===== config.mk =====
export PLATFORM = asap7
export DESIGN_NAME = div_restoring_seq
export DESIGN_NICKNAME = d
export VERILOG_FILES = /design/src/rtl/div_pkg.sv /design/src/rtl/div_restoring_step.sv /design/src/rtl/div_restoring_seq.sv
export SDC_FILE = /design/constraint.sdc
export NUM_CORES = 1
export LEC_CHECK = 0
export BUFFER_PORTS_ARGS = -buffer_cell BUFx4_ASAP7_75t_R
export CAP_MARGIN = 20
export CORE_ASPECT_RATIO = 1.75
export CORE_MARGIN = 1
export CORE_UTILIZATION = 50
export CORNER = BC
export CTS_CLUSTER_SIZE = 28
export DETAILED_ROUTE_END_ITERATION = 10
export GPL_TIMING_DRIVEN = 0
export PLACE_DENSITY = 0.74
export SLEW_MARGIN = 20
export SYNTH_ARGS = -nofsm -noshare
export SYNTH_HDL_FRONTEND = slang
export SYNTH_SLANG_ARGS = --single-unit

===== constraint.sdc =====
# times in ps, capacitances in fF
create_clock -name clk -period 460 [get_ports clk]
set_input_delay 69 -clock clk [delete_from_list [all_inputs] [get_ports clk]]
set_output_delay 69 -clock clk [all_outputs]
set_load 2 [all_outputs]

===== src/rtl/div_pkg.sv =====
`default_nettype none
// ============================================================================
// Package : div_pkg
// Shared FSM encoding, sign helper and RISC-V divide-by-zero results.
// Rev     : 1.0
// ============================================================================
package div_pkg;

  typedef enum logic [1:0] {
    S_IDLE = 2'd0,
    S_CALC = 2'd1,
    S_FIX  = 2'd2,
    S_DONE = 2'd3
  } div_state_e;

  // Helpers work on a 64-bit container; callers cast down to XLEN, and the low
  // bits of a two's-complement negate are independent of the container width.
  localparam int NEG_W = 64;

  localparam logic [NEG_W-1:0] DIV0_Q = '1;

  function automatic logic [NEG_W-1:0] cond_neg(input logic [NEG_W-1:0] v,
                                                 input logic             neg);
    return neg ? (~v + NEG_W'(1)) : v;
  endfunction

  // Divide by zero returns the dividend untouched as the remainder.
  function automatic logic [NEG_W-1:0] div0_r(input logic [NEG_W-1:0] dividend);
    return dividend;
  endfunction

endpackage
`default_nettype wire


===== src/rtl/div_restoring_step.sv =====
`default_nettype none
// ============================================================================
// Module : div_restoring_step
// One combinational restoring-division iteration (shift, trial subtract).
// Rev    : 1.0
// ============================================================================
module div_restoring_step #(
  parameter int XLEN = 32
) (
  input  logic [XLEN-1:0] rem,
  input  logic [XLEN-1:0] quo,
  input  logic [XLEN-1:0] dvs,
  output logic [XLEN-1:0] rem_nxt,
  output logic [XLEN-1:0] quo_nxt
);

  logic [XLEN:0] w_trial;
  logic          w_restore;

  // A set MSB means the partial remainder was smaller than the divisor.
  assign w_trial   = {rem, quo[XLEN-1]} - {1'b0, dvs};
  assign w_restore = w_trial[XLEN];

  assign quo_nxt = {quo[XLEN-2:0], ~w_restore};
  assign rem_nxt = w_restore ? {rem[XLEN-2:0], quo[XLEN-1]} : w_trial[XLEN-1:0];

endmodule
`default_nettype wire


===== src/rtl/div_restoring_seq.sv =====
`default_nettype none
// ============================================================================
// Module : div_restoring_seq
// Sequential restoring divider for DIV/DIVU/REM/REMU, one bit per cycle.
// Rev    : 1.0
// ============================================================================
module div_restoring_seq
  import div_pkg::*;
#(
  parameter int XLEN  = 32,
  parameter int CNT_W = $clog2(XLEN + 1)
) (
  input  logic            clk,
  input  logic            rstlow,
  input  logic            start,
  input  logic            kill,
  input  logic            op_signed,
  input  logic [XLEN-1:0] a_in,
  input  logic [XLEN-1:0] b_in,
  output logic            busy,
  output logic            done,
  output logic            div_zero,
  output logic [XLEN-1:0] q_out,
  output logic [XLEN-1:0] r_out
);

  div_state_e       r_state;
  div_state_e       w_state_nxt;
  logic [CNT_W-1:0] r_cnt;
  logic [XLEN-1:0]  r_rem;
  logic [XLEN-1:0]  r_quo;
  logic [XLEN-1:0]  r_dvs;
  logic             r_neg_q;
  logic             r_neg_r;
  logic             r_busy;

  logic             w_accept;
  logic             w_div0;
  logic             w_finish;
  logic             w_abort;
  logic             w_step_en;
  logic             w_last_step;
  logic             w_b_zero;
  logic             w_a_neg;
  logic             w_b_neg;
  logic [XLEN-1:0]  w_a_mag;
  logic [XLEN-1:0]  w_b_mag;
  logic [XLEN-1:0]  w_rem_nxt;
  logic [XLEN-1:0]  w_quo_nxt;

  assign w_b_zero    = (b_in == '0);
  assign w_a_neg     = op_signed & a_in[XLEN-1];
  assign w_b_neg     = op_signed & b_in[XLEN-1];
  assign w_a_mag     = XLEN'(cond_neg(64'(a_in), w_a_neg));
  assign w_b_mag     = XLEN'(cond_neg(64'(b_in), w_b_neg));
  assign w_last_step = (r_cnt == CNT_W'(XLEN - 1));
  assign w_step_en   = (r_state == S_CALC) && !kill;
  assign busy        = r_busy;

  div_restoring_step #(
    .XLEN (XLEN)
  ) u_step (
    .rem     (r_rem),
    .quo     (r_quo),
    .dvs     (r_dvs),
    .rem_nxt (w_rem_nxt),
    .quo_nxt (w_quo_nxt)
  );

  always_ff @(posedge clk or negedge rstlow) begin
    if (!rstlow) r_state <= S_IDLE;
    else         r_state <= w_state_nxt;
  end

  // kill wins over start in IDLE and aborts CALC/FIX without a done pulse.
  always_comb begin
    w_state_nxt = r_state;
    w_accept    = 1'b0;
    w_div0      = 1'b0;
    w_finish    = 1'b0;
    w_abort     = 1'b0;
    done        = 1'b0;
    case (r_state)
      S_IDLE: begin
        if (start && !kill) begin
          if (w_b_zero) begin
            w_state_nxt = S_DONE;
            w_div0      = 1'b1;
          end else begin
            w_state_nxt = S_CALC;
            w_accept    = 1'b1;
          end
        end
      end
      S_CALC: begin
        if (kill) begin
          w_state_nxt = S_IDLE;
          w_abort     = 1'b1;
        end else if (w_last_step) begin
          w_state_nxt = S_FIX;
        end
      end
      S_FIX: begin
        if (kill) begin
          w_state_nxt = S_IDLE;
          w_abort     = 1'b1;
        end else begin
          w_state_nxt = S_DONE;
          w_finish    = 1'b1;
        end
      end
      S_DONE: begin
        done        = 1'b1;
        w_state_nxt = S_IDLE;
      end
      default: w_state_nxt = S_IDLE;
    endcase
  end

  always_ff @(posedge clk or negedge rstlow) begin
    if (!rstlow) begin
      r_cnt    <= '0;
      r_rem    <= '0;
      r_quo    <= '0;
      r_dvs    <= '0;
      r_neg_q  <= 1'b0;
      r_neg_r  <= 1'b0;
      r_busy   <= 1'b0;
      div_zero <= 1'b0;
      q_out    <= '0;
      r_out    <= '0;
    end else begin
      if (w_accept) begin
        r_quo   <= w_a_mag;
        r_rem   <= '0;
        r_dvs   <= w_b_mag;
        r_neg_q <= w_a_neg ^ w_b_neg;
        r_neg_r <= w_a_neg;
        r_cnt   <= '0;
        r_busy  <= 1'b1;
      end
      if (w_step_en) begin
        r_quo <= w_quo_nxt;
        r_rem <= w_rem_nxt;
        r_cnt <= r_cnt + CNT_W'(1);
      end
      if (w_div0) begin
        q_out    <= XLEN'(DIV0_Q);
        r_out    <= XLEN'(div0_r(64'(a_in)));
        div_zero <= 1'b1;
      end
      // The -2^(XLEN-1) / -1 overflow case needs no special handling here.
      if (w_finish) begin
        q_out    <= XLEN'(cond_neg(64'(r_quo), r_neg_q));
        r_out    <= XLEN'(cond_neg(64'(r_rem), r_neg_r));
        div_zero <= 1'b0;
        r_busy   <= 1'b0;
      end
      if (w_abort) begin
        r_busy <= 1'b0;
      end
    end
  end

endmodule
`default_nettype wire


==> summary.md, run 1 <==
| Metric | Value |
|---|---|
| Critical Path Fanout Max | `10` |
| Hpwl dp | `3.799 mm` |
| Max-slew violations | `0` |
| Port bufs | `135` |
| All-Layer GR Usage | `0.1171` |
| #FFs+latches synth | `172` |
| H-tree Lvls | `4` |
| CTS Sinks | `172` |
| Post-Syn Area | `192.6 sq um` |
| RR Startpoint | `r_rem[0]` |
| Initial DRT Pass Iterations | `4` |
| Fill count | `2064` |
| Fmax | `2492 MHz` |
| CTS max path bufs | `2` |
| Drt total wl | `4.561 mm` |
| Outcome | `completed` |
| FF-to-FF End | `r_rem[25]` |
| Pleak | `145.4 nW` |
| Area Overhead vs Synth | `17.91%` |
| Final ANT Viol Nets | `0` |
| CTS clock-pin slew for the worst setup and hold paths | `10 ps` |
| Total I/O pin count | `136` |
| RSZ-0062 raised after global routing | `false` |
| First-pass GRT wire length | `6.933 mm` |
| Clk_skew | `6.218 ps` |
| Max-slew headroom at the worst pin | `0.6564` |
| N_diodes | `0` |
| Final Critical Period | `401.2 ps` |
| Synthesized area per cell | `0.1376 sq um` |
| Num CTS Buffers | `17` |
| Largest net degree at the start of global routing | `59` |
| Vias | `14180` |
| Die area | `470.7 sq um` |
| Share of cells above drive strength 1 | `0.4255` |
| Clk Latency, worst-skew pair | `62 ps` |
| Synth unique cells | `40` |
| Via count of the first global-routing pass | `13280` |
| Quantity of hold-fixing buffers added after cts | `0` |
| Post-CTS Setup Repair Bufs | `0` |
| Final Net Count | `1797` |
| Dominant cells by area after synthesis | `DFFASRHQNx1 (34%), XNOR2x2 (13%), AO21x1 (5.0%)` |
| Final setup vio count | `0` |
| Routed vias/inst | `7.350` |
| Die W | `16.83 um` |
| Placement Setup Slack | `12.60 ps` |
| Mapped Cells | `1399` |
| Yosys top cell area share | `0.3386` |
| Critical path arrival | `446 ps` |
| Core box area | `379.5 sq um` |
| Synth area leader | `DFFASRHQNx1` |
| WP data required | `504 ps` |
| Startpoint Class | `flip-flop` |
| Most frequent cells in the layout | `DFFASRHQNx1 (172), TIEHIx1 (172), XNOR2x2 (162), INVx1 (139), BUFx4 (135)` |
| Crit. End Element | `flip-flop` |
| Worst Setup SP | `r_rem[0]` |
| VDD IR-drop max | `5.143 mV` |
| FF-to-FF path depth | `14` |
| DR iter-0 viols | `367` |
| Count of final hold-check violations | `0` |
| Final WS setup | `58.77 ps` |
| Critical path class | `flip-flop to flip-flop` |
| Hold WC Path Type | `primary input to asynchronous set/reset pin` |
| Die Y-Extent | `27.96 um` |
| PwrDens | `10510 nW/um^2` |
| GRT overflow | `0` |
| Reg2Reg Setup Slack | `59 ps` |
| Worst-margin pin slew | `110.0 ps` |
| Register area share after synthesis | `0.3386` |
| Initial Util | `0.5074` |
| Crit path to | `r_rem[25]` |
| CTS root buf | `BUFx8` |
| DR DRC count | `0` |
| Post-route setup TNS | `0 ps` |
| Routed wire per std cell | `2.364 um` |
| Ys Warns | `1` |
| Resized cells post-CTS | `0` |
| Tcrit/Tclk final | `0.8722` |
| TritonCTS clock tree | `done` |
| Gpl congestion | `0.5979` |
| Rows | `95` |
| Max-cap violations | `0` |
-- Yosys cell counts (all sizes together) --
cell	number
AOI21	41
OAI21	18
AND5	8
OA21	80
FA	1
DFFASRHQN	172
AO32	33
AND2	96
TIEHI	1
OA31	1
OA211	23
BUF	82
OAI22	19
OR2	28
NOR2	23
AO21	110
NAND3	8
OR3	48
OR4	12
AND4	13
OR5	7
OA222	31
AND3	67
NAND2	60
INV	162
AO31	2
NOR3	2
AO211	1
XOR2	26
AO22	13
AO221	19
AOI22	16
MAJ	14
XNOR2	162
-- report_power, final --
| part | leakage (nW) | internal (W) | switching [W] |
|---|---|---|---|
| sequential | 20.2 | 0.000560 | 0.000111 |
| clock | 6.45 | 0.000376 | 0.000249 |
| combinational | 119 | 0.000605 | 0.000486 |
-- registers in the layout, summed over array words and instances (netlist names) --
signal / count
r_dvs: 32
r_out: 32
r_neg_r: 1
r_cnt: 6
r_rem: 32
q_out: 32
r_neg_q: 1
r_quo: 32
div_zero: 1
busy: 1
r_state: 2
-- layer usage --
layer  track usage  routed length, um  share of wire
M7               0                  0              0
M6               0                  6         0.0013
M5         0.03652                171          0.037
M4         0.02480                359          0.079
M3          0.2840               2676           0.59
M2          0.2147               1346           0.30
-- critical path, stage by stage, from the launching register on --
cell         delay [ps]
DFFASRHQNx1          38
BUFx2                23
INVx1                21
FAx1                 27
INVx1                12
MAJx2                22
MAJx2                23
AO21x1               25
AO21x1               27
OR2x2                23
AO221x1              29
BUFx2                29
BUFx2                37
NAND3x1              19
AO32x1               20
-- area by class of cell --
type                    instances  area (sq um)  share of cell area
plain buffers                  82         6.357             0.02800
clock inverters                 9        0.7727            0.003404
repair buffers                138         14.76             0.06499
inverters                     162         7.421             0.03269
multi-input cells             982         113.5              0.5001
tie cells                     172         7.523             0.03314
well taps                     190         5.540             0.02440
flip-flops and latches        172         65.20              0.2872
clock buffers                  22         5.934             0.02614
-- cells by family after synthesis --
group,synth area share
compound gates,0.2447
buf+inv,0.07155
flops,0.3386
simple gates,0.1777
xor+xnor,0.1566
other cells,0.0002272
fa+ha+maj,0.01060
-- metrics by stage --
stage / cells / hold slack, ps / util / area (sq um) / total power (W)
after floorplan: 1570 / 37.14 / - / 200.0 / 0.001607
after detailed placement: 1898 / 38.48 / 0.5806 / 220.3 / 0.001765
after CTS: 1929 / 8.710 / 0.5982 / 227.0 / 0.002384
final: 1929 / 9.693 / 0.5982 / 227.0 / 0.002387
after global placement: 1895 / 38.19 / 0.5780 / 219.4 / 0.001751
after global routing: 1929 / 8.121 / 0.5982 / 227.0 / 0.002450
-- how the worst min path moves through the flow --
stage | slack [ps] | endpoint | depth (start not counted)
final | 10 | r_dvs[4] | 1
after global routing | 8 | r_dvs[4] | 1
after CTS | 9 | r_dvs[4] | 1
after detailed placement | 38 | q_out[25] | 1
after global placement | 38 | div_zero | 1
after floorplan | 37 | div_zero | 1
Power figures use the tool's default switching activity.
==> inputs of run 2 (changes only) <==
Settings changed: PLACE_DENSITY 0.74 to 0.81.
==> run 2 against run 1 <==
Compared with the run above: routed wire length decreased by 1.6%; total power grew 1.3%; register-to-register slack worse by 2 ps; via count fell by 0.46%; sequential share of layout area fell by 0.079 points; largest cell class unchanged; largest power group unchanged.
==> summary.md, run 2 (synthesis results as in run 1) <==
| Metric | Value |
|---|---|
| Outcome | `completed` |
| Slowest-stage cell, CP | `DFFASRHQNx1` |
| H-tree Lvls | `4 (unchanged)` |
| Int Pwr | `0.001565 W (+1.6%)` |
| Worst-margin pin slew | `100.1 ps (-9.902 ps)` |
| CTS Sinks | `172 (unchanged)` |
| Max-cap violations | `0 (unchanged)` |
| WP data required | `504 ps (about the same)` |
| RSZ-0062 raised after global routing | `false` |
| Largest net degree at the start of global routing | `54 (-8.5%)` |
| Quantity of hold-fixing buffers added after cts | `0 (unchanged)` |
| Post-CTS Setup Repair Bufs | `0 (unchanged)` |
| CTS max path bufs | `2 (unchanged)` |
| Flop pwr share | `0.277 (-0.004)` |
| First-pass GRT wire length | `6.891 mm (-0.61%)` |
| Fmax | `2482 MHz (-0.39%)` |
| Via count of the first global-routing pass | `13330 (+0.39%)` |
| Max-slew headroom at the worst pin | `0.6873 (+0.03095)` |
| PwrDens | `10630 nW/um^2 (+1.1%)` |
| Hold WC Path Type | `primary input to asynchronous set/reset pin` |
| Initial DRT Pass Iterations | `4 (unchanged)` |
| M3 WL | `2.599 mm (-2.9%)` |
| TritonCTS clock tree | `done` |
| Num CTS Buffers | `17 (unchanged)` |
| CTS clock-pin slew for the worst setup and hold paths | `12 ps (about the same)` |
| Clock power share | `0.272 (+0.010)` |
| Die area | `470.7 sq um (unchanged)` |
| Rows | `95 (unchanged)` |
| Total I/O pin count | `136 (unchanged)` |
| Port bufs | `135 (unchanged)` |
| Max-slew violations | `0 (unchanged)` |
| Routed vias/inst | `7.316 (-0.46%)` |
| Clk Latency, worst-skew pair | `63 ps (about the same)` |
| Worst path max stage delay | `39 ps (about the same)` |
| N_diodes | `0 (unchanged)` |
| Critical path arrival | `447 ps (+2 ps)` |
| GRT overflow | `0 (unchanged)` |
| Top cell family by delay on the critical path | `buffers and inverters` |
| Critical Path Fanout Max | `10 (unchanged)` |
| Most frequent cells in the layout | `DFFASRHQNx1 (172), TIEHIx1 (172), XNOR2x2 (162), INVx1 (139), BUFx4 (135)` |
| Core box area | `379.5 sq um (unchanged)` |
| Gpl congestion | `0.6039 (+1.0%)` |
| Most used cell along the critical path | `BUFx2` |
| Vias | `14110 (-0.46%)` |
| Final ANT Viol Nets | `0 (unchanged)` |
| Hpwl dp | `3.736 mm (-1.7%)` |
| Resized cells post-CTS | `0 (unchanged)` |
| Critical path class | `flip-flop to flip-flop` |
| CTS root buf | `BUFx8` |
| WP buf/inv | `5 (unchanged)` |
| VDD IR-drop max | `5.368 mV (+4.4%)` |
| Clk_skew | `7.790 ps (+1.572 ps)` |
| Final Net Count | `1797 (unchanged)` |
| Switching power | `0.0008539 W (+0.93%)` |
| Startpoint Class | `flip-flop` |
| Pleak | `145.9 nW (+0.33%)` |
| Final setup vio count | `0 (unchanged)` |
| Pwr Total | `0.002419 W (+1.3%)` |
| Routed wire per std cell | `2.327 um (-1.6%)` |
| CP cell instances | `BUFx2, INVx1, FAx1, INVx1, MAJx2, MAJx2, AO21x1, AO21x1, OR2x2, AO221x1, BUFx2, BUFx2, NAND3x1, AO32x1` |
| Die W | `16.83 um (unchanged)` |
| Drt total wl | `4.488 mm (-1.6%)` |
| Area Overhead vs Synth | `18.23%` |
| Final Critical Period | `402.8 ps (+1.589 ps)` |
| Wl on M2 | `1.243 mm (-7.7%)` |
| Crit. End Element | `flip-flop` |
| DR DRC count | `0 (unchanged)` |
| Switching share of power | `0.3530 (-0.001439)` |
| Initial Util | `0.5074 (unchanged)` |
| Post-route setup TNS | `0 ps (unchanged)` |
| M4 wire length | `442 um (+23%)` |
| Tcrit/Tclk final | `0.8757 (+0.003454)` |
| Die Y-Extent | `27.96 um (unchanged)` |
| DR iter-0 viols | `322 (-12%)` |
| Power share of the combinational group | `0.451 (-0.006)` |
| Count of final hold-check violations | `0 (unchanged)` |
| Share of cells above drive strength 1 | `0.4255 (unchanged)` |
| All-Layer GR Usage | `0.1156 (-0.001514)` |
run 2: cell types whose count changed in the layout (fill, tap and decap cells not counted), sizes merged:
cell / delta
CKINVDC: +1
BUF: -1
run 2: power by group through the flow:
stage / registers [W] / clock network, W / logic, W
2_1_floorplan: 0.000660 / 0 / 0.000947
3_3_place_gp: 0.000678 / 0 / 0.00107
3_5_place_dp: 0.000678 / 0 / 0.00108
4_1_cts: 0.000669 / 0.000658 / 0.00109
5_1_grt: 0.000676 / 0.000677 / 0.00113
6_report: 0.000670 / 0.000657 / 0.00109
run 2: final cells by class:
cell class	instances	area (sq um)
fill	1970	151.9
buffer	82	6.357
timing repair buffer	138	14.76
tap	190	5.540
clock buffer	21	6.182
sequential	172	65.20
clock inverter	10	1.152
inverter	162	7.421
multi-input combinational	982	113.5
tie	172	7.523
run 2: metal layers:
layer  GRT usage  vias up
M5       0.04038        2
M6             0        0
M1             -     5356
M3        0.2766      855
M2        0.2108     7763
M7             0        -
M4       0.02638      137
run 2: worst register-to-register path: stages, from the launching register on:
cell and delay, ps:
DFFASRHQNx1 39, BUFx2 23, INVx1 21, FAx1 27, INVx1 12, MAJx2 22, MAJx2 23, AO21x1 25
AO21x1 29, OR2x2 24, AO221x1 30, BUFx2 28, BUFx2 40, NAND3x1 25, AO32x1 20
run 2: worst paths after layout:
check | start | endpoint | slack (ps) | cells after the start
setup / recovery | r_rem[0] | r_rem[23] | 57 | 14
hold / removal | rstlow | r_rem[4] | 9 | 1
setup reg to reg | r_rem[0] | r_rem[23] | 57 | 14
hold reg to reg | q_out[25] | q_out[25] | 38 | 1
max in group asynchronous | rstlow | r_out[31] | 356 | 3
min in group clk | a_in[2] | r_out[2] | 28 | 3
run 2: metrics by stage:
| stage | cells | instance area [sq um] | hold slack [ps] | utilization | setup WS [ps] |
|---|---|---|---|---|---|
| final | 1929 | 227.7 | 9.485 | 0.5999 | 57.18 |
| after CTS | 1929 | 227.7 | 8.433 | 0.5999 | 63.32 |
| after floorplan | 1570 | 200.0 | 37.14 | - | 63.37 |
| after global placement | 1895 | 219.4 | 38.30 | 0.5780 | 16.05 |
| after global routing | 1929 | 227.7 | 10.45 | 0.5999 | 50.73 |
| after detailed placement | 1898 | 220.3 | 38.58 | 0.5806 | 14.26 |
